## config.mk

```make
export PLATFORM = ihp-sg13g2
export DESIGN_NAME = uart_tx_frame
export DESIGN_NICKNAME = d
export VERILOG_FILES = /design/src/rtl/uart_pkg.sv /design/src/rtl/uart_bit_timer.sv /design/src/rtl/uart_tx_frame.sv
export SDC_FILE = /design/constraint.sdc
export NUM_CORES = 1
export LEC_CHECK = 0
export ABC_AREA = 0
export CORE_MARGIN = 22
export CORE_UTILIZATION = 45
export CTS_BUF_LIST = sg13g2_buf_4 sg13g2_buf_8 sg13g2_buf_16
export CTS_CLUSTER_SIZE = 5
export DETAILED_ROUTE_END_ITERATION = 7
export DONT_BUFFER_PORTS = 1
export MAX_ROUTING_LAYER = Metal4
export SYNTH_ARGS = -nofsm -noshare
export SYNTH_HDL_FRONTEND = slang
export SYNTH_HIERARCHICAL = 1
export SYNTH_SLANG_ARGS = --single-unit
```

## constraint.sdc

```tcl
create_clock -name clk -period 1.4 [get_ports clk]
set_input_delay 0.14 -clock clk [delete_from_list [all_inputs] [get_ports clk]]
set_output_delay 0.14 -clock clk [all_outputs]
set_load 0.02 [all_outputs]
```

## src/rtl/uart_pkg.sv

```systemverilog
// Shared definitions for the UART transmit/receive blocks: parity modes,
// frame-state encoding and legal parameter ranges.
package uart_pkg;

   localparam int PAR_NONE = 0;
   localparam int PAR_ODD  = 1;
   localparam int PAR_EVEN = 2;

   localparam int DATA_BITS_MIN  = 5;
   localparam int DATA_BITS_MAX  = 9;
   localparam int OVERSAMPLE_MIN = 4;
   localparam int OVERSAMPLE_MAX = 64;

   typedef enum logic [2:0] {
      ST_IDLE  = 3'd0,
      ST_START = 3'd1,
      ST_DATA  = 3'd2,
      ST_PAR   = 3'd3,
      ST_STOP  = 3'd4
   } uart_state_e;

   // Zero-extension of the character does not change the XOR reduction.
   function automatic logic par_bit(input logic odd, input logic [DATA_BITS_MAX-1:0] d);
      return odd ? ~^d : ^d;
   endfunction

endpackage

```

## src/rtl/uart_bit_timer.sv

```systemverilog
// Counts OVERSAMPLE enable pulses per bit and flags the last one; clr restarts
// the count and swallows an enable pulse arriving in the same cycle.
module uart_bit_timer #(
   parameter int OVERSAMPLE = 16
) (
   input  logic clk,
   input  logic rst_n,
   input  logic clr,
   input  logic clken_os,
   output logic bit_end
);

   localparam int TW = $clog2(OVERSAMPLE);

   logic [TW-1:0] tick;

   assign bit_end = clken_os && (tick == TW'(OVERSAMPLE - 1));

   always_ff @(posedge clk) begin
      if (!rst_n)
         tick <= '0;
      else if (clr || bit_end)
         tick <= '0;
      else if (clken_os)
         tick <= tick + 1'b1;
   end

endmodule

```

## src/rtl/uart_tx_frame.sv

```systemverilog
// Parametrised UART transmitter: start bit, DATA_BITS data LSB first, optional
// parity, 1 or 2 stop bits, paced by an external oversample enable.
module uart_tx_frame
   import uart_pkg::*;
#(
   parameter int DATA_BITS  = 8,
   parameter int PARITY     = 0,
   parameter int STOP_BITS  = 1,
   parameter int OVERSAMPLE = 16
) (
   input  logic                 clk,
   input  logic                 rst_n,
   input  logic                 clken_os,
   input  logic                 tx_valid,
   input  logic [DATA_BITS-1:0] tx_data,
   output logic                 tx_ready,
   output logic                 txd,
   output logic                 tx_busy,
   output logic                 tx_done
);

   if (DATA_BITS < DATA_BITS_MIN || DATA_BITS > DATA_BITS_MAX) begin : g_bad_data_bits
      $error("uart_tx_frame: DATA_BITS must be 5..9");
   end
   if (PARITY != PAR_NONE && PARITY != PAR_ODD && PARITY != PAR_EVEN) begin : g_bad_parity
      $error("uart_tx_frame: PARITY must be 0, 1 or 2");
   end
   if (STOP_BITS != 1 && STOP_BITS != 2) begin : g_bad_stop_bits
      $error("uart_tx_frame: STOP_BITS must be 1 or 2");
   end
   if (OVERSAMPLE < OVERSAMPLE_MIN || OVERSAMPLE > OVERSAMPLE_MAX) begin : g_bad_oversample
      $error("uart_tx_frame: OVERSAMPLE must be 4..64");
   end

   localparam int BCW     = $clog2(DATA_BITS);
   localparam bit HAS_PAR = (PARITY != PAR_NONE);
   localparam bit IS_ODD  = (PARITY == PAR_ODD);

   uart_state_e          state;
   logic [DATA_BITS-1:0] shreg;
   logic                 par;
   logic [BCW-1:0]       bit_cnt;
   logic                 stop_cnt;
   logic                 accept;
   logic                 bit_end;

   assign tx_ready = (state == ST_IDLE);
   assign tx_busy  = (state != ST_IDLE);
   assign accept   = tx_valid && tx_ready;

   uart_bit_timer #(.OVERSAMPLE(OVERSAMPLE)) u_timer (
      .clk      (clk),
      .rst_n    (rst_n),
      .clr      (accept),
      .clken_os (clken_os),
      .bit_end  (bit_end)
   );

   // txd is loaded with the level of the state being entered, so the line
   // changes on the same edge as the state.
   always_ff @(posedge clk) begin
      if (!rst_n) begin
         state    <= ST_IDLE;
         txd      <= 1'b1;
         tx_done  <= 1'b0;
         shreg    <= '0;
         par      <= 1'b0;
         bit_cnt  <= '0;
         stop_cnt <= 1'b0;
      end else begin
         tx_done <= 1'b0;
         case (state)
            ST_IDLE: begin
               if (tx_valid) begin
                  shreg    <= tx_data;
                  par      <= par_bit(IS_ODD, DATA_BITS_MAX'(tx_data));
                  bit_cnt  <= '0;
                  stop_cnt <= 1'b0;
                  state    <= ST_START;
                  txd      <= 1'b0;
               end
            end
            ST_START: begin
               if (bit_end) begin
                  state <= ST_DATA;
                  txd   <= shreg[0];
               end
            end
            ST_DATA: begin
               if (bit_end) begin
                  if (bit_cnt == BCW'(DATA_BITS - 1)) begin
                     if (HAS_PAR) begin
                        state <= ST_PAR;
                        txd   <= par;
                     end else begin
                        state <= ST_STOP;
                        txd   <= 1'b1;
                     end
                  end else begin
                     shreg   <= shreg >> 1;
                     bit_cnt <= bit_cnt + 1'b1;
                     txd     <= shreg[1];
                  end
               end
            end
            ST_PAR: begin
               if (bit_end) begin
                  state <= ST_STOP;
                  txd   <= 1'b1;
               end
            end
            ST_STOP: begin
               if (bit_end) begin
                  if (stop_cnt == 1'(STOP_BITS - 1)) begin
                     state   <= ST_IDLE;
                     tx_done <= 1'b1;
                  end else begin
                     stop_cnt <= stop_cnt + 1'b1;
                  end
                  txd <= 1'b1;
               end
            end
            default: begin
               state <= ST_IDLE;
               txd   <= 1'b1;
            end
         endcase
      end
   end

endmodule

```

# After elaboration in Yosys (flattened, before gate mapping)
# Cells that the tools add are included.
totals:
  regBits: 21
  out_inout_bits: 4
classes:
  add_sub_neg: 3
  n_eq_ne: 15
  mux: 26
  bitwise_logic: 1
  reduce_logical: 14
op_table:
  columns: ["operator", "count"]
  rows:
  - ["3-bit two-way mux", 10]
  - ["8-bit two-way mux", 3]
  - ["8-bit case mux with 2 select lines", 1]
  - ["3-bit case mux with 5 select lines", 1]
  - ["2-bit by 1-bit != test with 1-bit output, second input constant", 5]
  - ["1-bit two-way mux", 8]
  - ["2-bit != test, second input constant", 4]
  - ["4-bit AND reduction", 2]
  - ["7-bit AND reduction", 1]
  - ["3-bit by 2-bit equality test with 1-bit output, second input constant", 2]
  - ["3-bit equality test, second input constant", 2]
  - ["3-bit case mux with 2 select lines", 1]
  - ["3-bit AND reduction", 2]
  - ["4-bit by 1-bit adder with 4-bit output, second input constant", 1]
  - ["4-bit equality test, second input constant", 1]
  - ["1-bit case mux with 4 select lines", 1]
  - ["2-bit nonzero test", 2]
  - ["2-bit OR reduction", 2]
  - ["3-bit by 1-bit adder with 3-bit output, second input constant", 1]
  - ["3-bit by 1-bit equality test with 1-bit output, second input constant", 1]
  - ["3-bit logical NOT", 1]
  - ["3-bit nonzero test", 1]
  - ["1-bit logical AND", 2]
  - ["1-bit case mux with 2 select lines", 1]
  - ["other kinds (3)", 3]

# Depth between registers and ports, before layout
# Gate-level depths: netlist (run 1).
logic_depth:
  word_depth: 4
  depth_mapped: 7
  mapped_depth_nobuf: 6

# By module
# Netlist (run 1), hierarchy kept.
modules_own_cells:
  columns: ["module", "n_inst", "cells_each", "area_per_inst_um2", "seq_area_each_um2"]
  rows:
  - ["uart_tx_frame", 1, 108, 1678.3, 783.8]
  - ["uart_bit_timer", 1, 18, 339.3, 196.0]

# Least setup slack after synthesis (run 1)
# No wires, ideal clock.
synth_timing:
  path_type: "flip-flop to flip-flop"
  startpoint: "reg u_timer.tick[1]"
  endpoint: "reg bit_cnt[1]"
  arrival_time_ps: 1055
  setup_slack_ps: 228
  stages_incl_launch_ff: 8
  path_buffers: 1
  synth_period_minus_slack_ps: 1172
  cell_sequence: "dfrbpq_1 -> and4_1 -> and2_1 -> nand3b_1 -> or3_1 -> buf_4 -> o21ai_1 -> a21o_1"
synth_via:
  elab_chain_cells: 4
synth_rtl:
  columns: ["item", "line", "text"]
  rows:
  - ["start: declaration", "uart_bit_timer.sv:15", "logic [TW-1:0] tick;"]
  - ["start signal: assignment", "uart_bit_timer.sv:25", "tick <= tick + 1'b1;"]
  - ["4-bit equality test", "uart_bit_timer.sv:17", "assign bit_end = clken_os && (tick == TW'(OVERSAMPLE - 1));"]
  - ["1-bit logical AND", "uart_bit_timer.sv:17", null]
  - ["named net bit_end", "uart_tx_frame.sv:45", "logic bit_end;"]
  - ["2-bit by 1-bit != test with 1-bit output (no line)", null, null]
  - ["4-bit AND reduction (no line)", null, null]
  - ["end signal: assignment", "uart_tx_frame.sv:101", "bit_cnt <= bit_cnt + 1'b1;"]
  - ["end: declaration", "uart_tx_frame.sv:42", "logic [BCW-1:0] bit_cnt;"]
# The timed path passes the listed nets, and every way through them passes these cells.
# A chain may end at the register's enable or synchronous reset.

# Worst setup path after layout (run 1)
layout_timing:
  startpoint: "reg u_timer.tick[1]"
  endpoint: "reg shreg[2]"
layout_via:
  elab_chain_cells: 4
layout_rtl:
  columns: ["item", "line", "text"]
  rows:
  - ["4-bit equality test", "uart_bit_timer.sv:17", null]
  - ["1-bit logical AND", "uart_bit_timer.sv:17", null]
  - ["named net bit_end", "uart_tx_frame.sv:45", null]
  - ["2-bit by 1-bit != test with 1-bit output (no line)", null, null]
  - ["4-bit AND reduction (no line)", null, null]
  - ["end signal: assignment", "uart_tx_frame.sv:75", "shreg <= tx_data;"]
  - ["end signal: assignment", "uart_tx_frame.sv:100", "shreg <= shreg >> 1;"]
  - ["end: declaration", "uart_tx_frame.sv:40", "logic [DATA_BITS-1:0] shreg;"]
# The timed path passes the listed nets, and every way through them passes these cells.

==> metrics.cfg, run 1 <==
[run_status]
status=finished clean

[setup_path]
endpoint_kind=flip-flop
path_class=reg2reg
crit_path_end=shreg[2]
rr_worst_depth=6
cp.arrival_ps=1310
worstPathMaxFanout=8
r2r_start=u_timer/tick[1]
r2r_end=shreg[2]
r2r_setup_slack_ps=130
cp-start-kind=flip-flop
cp.required_ps=1450
crit_start=u_timer/tick[1]

[hold_path]
hold_class=in2reg

[drt]
wl_metal2_um=1720
first_iter_violations=54
drc=0
routed_via_density=6.08
vias=924
first_pass_iters=4
wl_um=3390
wl_metal4_um=56
wl_metal3_um=1620
drtAntennaViolNets=0
route.detailed.wl_per_inst_um=22.3

[yosys]
synth_area_leaders=dfrbpq_1, nor2_1, a221oi_1
ys_seq_area_frac=0.486
synth_area_per_cell_um2=16.0
synth_cells=126
ys_seq_elements=20
synth_top_area_cell=dfrbpq_1
ys_warn_count=4
synthMostInstantiatedCell=dfrbpq_1
synth_area_um2=2020
synthDominantCellAreaShare=0.486
synth.distinct_cells=32
synth_top_cells_by_count=dfrbpq_1, nor2_1, inv_1, nor3_1, a21oi_1
yosys_most_used_dff=dfrbpq_1

[clock_network]
cts_setup_buffers=0
path_clk_slew_ps=40
clk_latency_ps=190
cts.repair.resized=0
htree_levels=2
numCtsBuffers=5
cts_hold_buf=0
clock-root-buffer=buf_4
cts_tree=built
clk_path_buf_depth=2
cts_sinks=20

[cells_and_area]
drive_gt1_frac=0.0789
instances_no_fill=152
n_antenna_cell=0
fin_util=0.516
finish.net_count=166
syn2layout_area_growth_pct=9.62

[place]
gp_congestion=0.644
io_buffers=0
dpl.hpwl_um=2590
dp_cells=147

[global_routing]
grt_overflow=0
grt_pass1_vias=948
grt_start_max_net_pins=10
grt_pass1_wl_um=5460
grtUsageTotal=0.0573
grt_antenna_before_repair=0

[power_and_ir_drop]
total_power_mw=1.14
ir_drop_uv=2810
powerDensity_nw_per_um2=516
power_leakage_nw=135

[sta]
fin_setup_tns_ps=0
fin_crit_sh=0.906
rsz0062_at_grt=no
fin_crit_ps=1270
drv_fanout=0
slew_violations=0
fin_worst_skew_ps=2.52
fmax_ghz=0.789
setup_violations=0
finalHoldViolations=0
tightest_slew_ps=159
relSlewSlack=0.936

[floorplanning]
taps=0
die_w_um=111
start_util=0.471
core_area_um2=4290
ioPinCount=16
die_area_um2=12300
die_h_um=111
fp-row-count=17

[job]
max_cap_violations=0

==> layout by cell type, fill, tap and decap left out, types with 2 or more instances in the layout <==
master    synthesis  final
a21oi_1          10     10
nand2_1           2      2
nand2_2           2      2
o21ai_1           4      4
nor2_1           19     19
nand3_1           3      3
tiehi             2     20
and2_1            2      2
xnor2_1           2      2
nand3b_1          2      2
nand2b_1          6      6
inv_1            11     11
or3_1             2      2
xor2_1            2      2
buf_1             1      7
and4_1            2      2
buf_4             2      5
and3_1            2      2
dfrbpq_1         20     20
nor3_1           11     11
a221oi_1          8      8
==> final cells by class <==
class | instances | area, um2
fillers | 258 | 2080
flip-flops and latches | 20 | 980
multi-input cells | 87 | 887
tie cells | 20 | 145
clock buffers | 5 | 72.6
inverters | 12 | 67.1
repair buffers | 8 | 59.9
==> per-layer routing <==
metal / global-route usage / share of wire
Metal2: 0.100 / 0.51
Metal3: 0.0682 / 0.48
Metal4: 0 / 0.017
Metal5: - / 0
==> sequential cells by signal, indices dropped and copies added, names as in the netlist <==
signal        cells
shreg             8
u_timer/tick      4
bit_cnt           3
state             3
tx_done           1
txd               1
==> report_power, final <==
part	total [mW]	internal, mW	switching (mW)
clock network	0.254	0.131	0.122
registers	0.813	0.801	0.0124
logic	0.0738	0.0267	0.0470
==> critical path, cell delays in order (launching register included) <==
cell and delay [ps]:
dfrbpq_1 210, and4_1 180, and2_1 110, nand3b_1 120, or3_1 210, buf_2 150, a221oi_1 160
==> cells by family (layout without fill, tap and decap cells) <==
logic type,after synthesis,in the layout,share of synthesized area
and+or+nand+nor,59,59,0.275
muxes,1,1,0.00899
DFF,20,20,0.486
other,2,20,0.00719
AOI/OAI and AO/OA,23,23,0.127
xor gates and xnor gates,4,4,0.0288
buffers and inverters,17,25,0.0674
==> worst min-delay path by stage <==
stage	start	endpoint	slack, ps	cells past startpoint
floorplan	rst_n	state[2]	230	1
global placement	rst_n	state[2]	230	1
detailed placement	rst_n	state[2]	240	1
CTS	rst_n	state[2]	40	1
global route	rst_n	state[2]	30	1
finish	rst_n	state[2]	40	1
==> metrics by stage <==
stage / hold WS [ps] / setup WS [ps] / instance area [um2]
after CTS: 35.8 / 85.1 / 2210
after global routing: 25.6 / 27.0 / 2210
after detailed placement: 237 / 102 / 2140
final: 35.1 / 132 / 2210
after global placement: 235 / 148 / 2140
after floorplan: 227 / 228 / 2150
(Power assumes the default switching activity.)
==> run 2: changes to the inputs <==
==> constraint.sdc (replaced) <==
create_clock -name clk -period 1.4 [get_ports clk]
set_input_delay 0.28 -clock clk [delete_from_list [all_inputs] [get_ports clk]]
set_output_delay 0.28 -clock clk [all_outputs]
set_load 0.02 [all_outputs]
==> run 2 against run 1 <==
Compared with the run above: cell count is the same; power is essentially flat; die area is the same; critical path type unchanged; non-clock buffer count is the same; sequential power is essentially flat; count of clock-buffer cells in the layout is the same; global-route usage grew 0.22 points; setup slack gained 8.1 ps; design area is the same; first-iteration DRC count shrank 30%.
==> metrics.cfg, run 2 (same netlist as run 1, synthesis figures left out) <==
[run_status]
status=finished clean

[cells_and_area]
n_antenna_cell=0  ; unchanged
largest_register_ffs=8  ; unchanged
top_register=shreg
final_cell_mix=dfrbpq_1, tiehi, nor2_1, inv_1, nor3_1
syn2layout_area_growth_pct=9.62  ; unchanged
finish.net_count=166  ; unchanged
drive_gt1_frac=0.0789  ; unchanged
reg_top3=shreg: 8 flops, u_timer/tick: 4 flops

[floorplanning]
die_area_um2=12300  ; unchanged
ioPinCount=16  ; unchanged
fp-row-count=17  ; unchanged
die_h_um=111  ; unchanged
taps=0  ; unchanged
die_w_um=111  ; unchanged
core_area_um2=4290  ; unchanged
start_util=0.471  ; unchanged

[power_and_ir_drop]
power_leakage_nw=134  ; -0.88%
total_power_mw=1.14  ; about the same
powerDensity_nw_per_um2=516  ; about the same
ir_drop_uv=3660  ; +30%

[drt]
first_pass_iters=4  ; unchanged
vias=877  ; -5.1%
route.detailed.wl_per_inst_um=22.5  ; +0.94%
routed_via_density=5.77  ; -5.1%
drc=0  ; unchanged
drtAntennaViolNets=0  ; unchanged
first_iter_violations=38  ; -30%
wl_um=3420  ; +0.94%

[sta]
fmax_ghz=0.794  ; +0.64%
fin_worst_skew_ps=3.58  ; +1.05 ps
slew_violations=0  ; unchanged
tightest_slew_ps=175  ; +15.9 ps
fin_setup_tns_ps=0  ; unchanged
fin_crit_sh=0.900  ; -0.00577
rsz0062_at_grt=no
drv_fanout=0  ; unchanged
relSlewSlack=0.930  ; -0.00636
setup_violations=0  ; unchanged
finalHoldViolations=0  ; unchanged
fin_crit_ps=1260  ; -8.08 ps

[global_routing]
grtUsageTotal=0.0596  ; +0.00225
grt_overflow=0  ; unchanged
grt_antenna_before_repair=0  ; unchanged
grt_pass1_vias=946  ; -0.21%
grt_pass1_wl_um=5700  ; +4.4%
grt_start_max_net_pins=10  ; unchanged

[clock_network]
clk_path_buf_depth=2  ; unchanged
cts.repair.resized=0  ; unchanged
clock-root-buffer=buf_4
clk_latency_ps=190  ; about the same
cts_setup_buffers=0  ; unchanged
cts_hold_buf=0  ; unchanged
htree_levels=2  ; unchanged
cts_tree=built
numCtsBuffers=5  ; unchanged
cts_sinks=20  ; unchanged
path_clk_slew_ps=40  ; about the same

[hold_path]
hold_class=in2reg

[job]
max_cap_violations=0  ; unchanged

[setup_path]
cp.arrival_ps=1310  ; about the same
worstPathMaxFanout=8  ; unchanged
r2r_setup_slack_ps=140  ; about the same
cp.required_ps=1450  ; about the same
path_class=reg2reg
cp-start-kind=flip-flop
endpoint_kind=flip-flop

[place]
dpl.hpwl_um=2630  ; +1.4%
io_buffers=0  ; unchanged
gp_congestion=0.636  ; -1.1%

==> run 2: cell counts in the layout (fill, tap and decap cells not counted) <==
No cell type changed its count.
==> run 2: worst max-delay path: stages (launching register included) <==
cell	delay [ps]
dfrbpq_1	200
and4_1	180
and2_1	110
nand3b_1	110
or3_1	210
buf_2	150
a221oi_1	150
==> run 2: worst paths after layout <==
path / endpoint / startpoint / depth (start not counted)
worst max-delay path: shreg[0] / u_timer/tick[1] / 6
worst min-delay path: state[2] / rst_n / 1
worst max register to register: shreg[0] / u_timer/tick[1] / 6
worst min register to register: u_timer/tick[3] / u_timer/tick[3] / 2
==> run 2: metrics by stage <==
step	cell area, um2	worst slack [ps]	hold slack [ps]	cells	util
after CTS	2210	80.4	172	152	0.515
after floorplan	2150	155	284	144	-
after detailed placement	2140	28.5	317	147	0.499
after global placement	2140	85.9	314	147	0.499
final	2210	140	174	152	0.516
after global routing	2210	4.06	159	152	0.516
==> run 2: per-layer routing <==
layer	track usage	vias up	routed length, um
Metal3	0.0696	12	1600
Metal2	0.106	377	1780
Metal1	-	488	-
Metal5	-	-	0
Metal4	0	0	42
==> run 2: area by class of cell <==
| class | count | area, um2 |
|---|---|---|
| inverter | 12 | 67.1 |
| multi-input combinational | 87 | 887 |
| sequential | 20 | 980 |
| fill | 263 | 2080 |
| timing repair buffer | 8 | 59.9 |
| clock buffer | 5 | 72.6 |
| tie | 20 | 145 |
==> run 2: power breakdown <==
| group | switching [mW] | internal, mW | total, mW |
|---|---|---|---|
| Sequential | 0.0124 | 0.801 | 0.813 |
| Combinational | 0.0461 | 0.0267 | 0.0728 |
| Clock | 0.123 | 0.131 | 0.255 |
| Total | 0.182 | 0.959 | 1.14 |
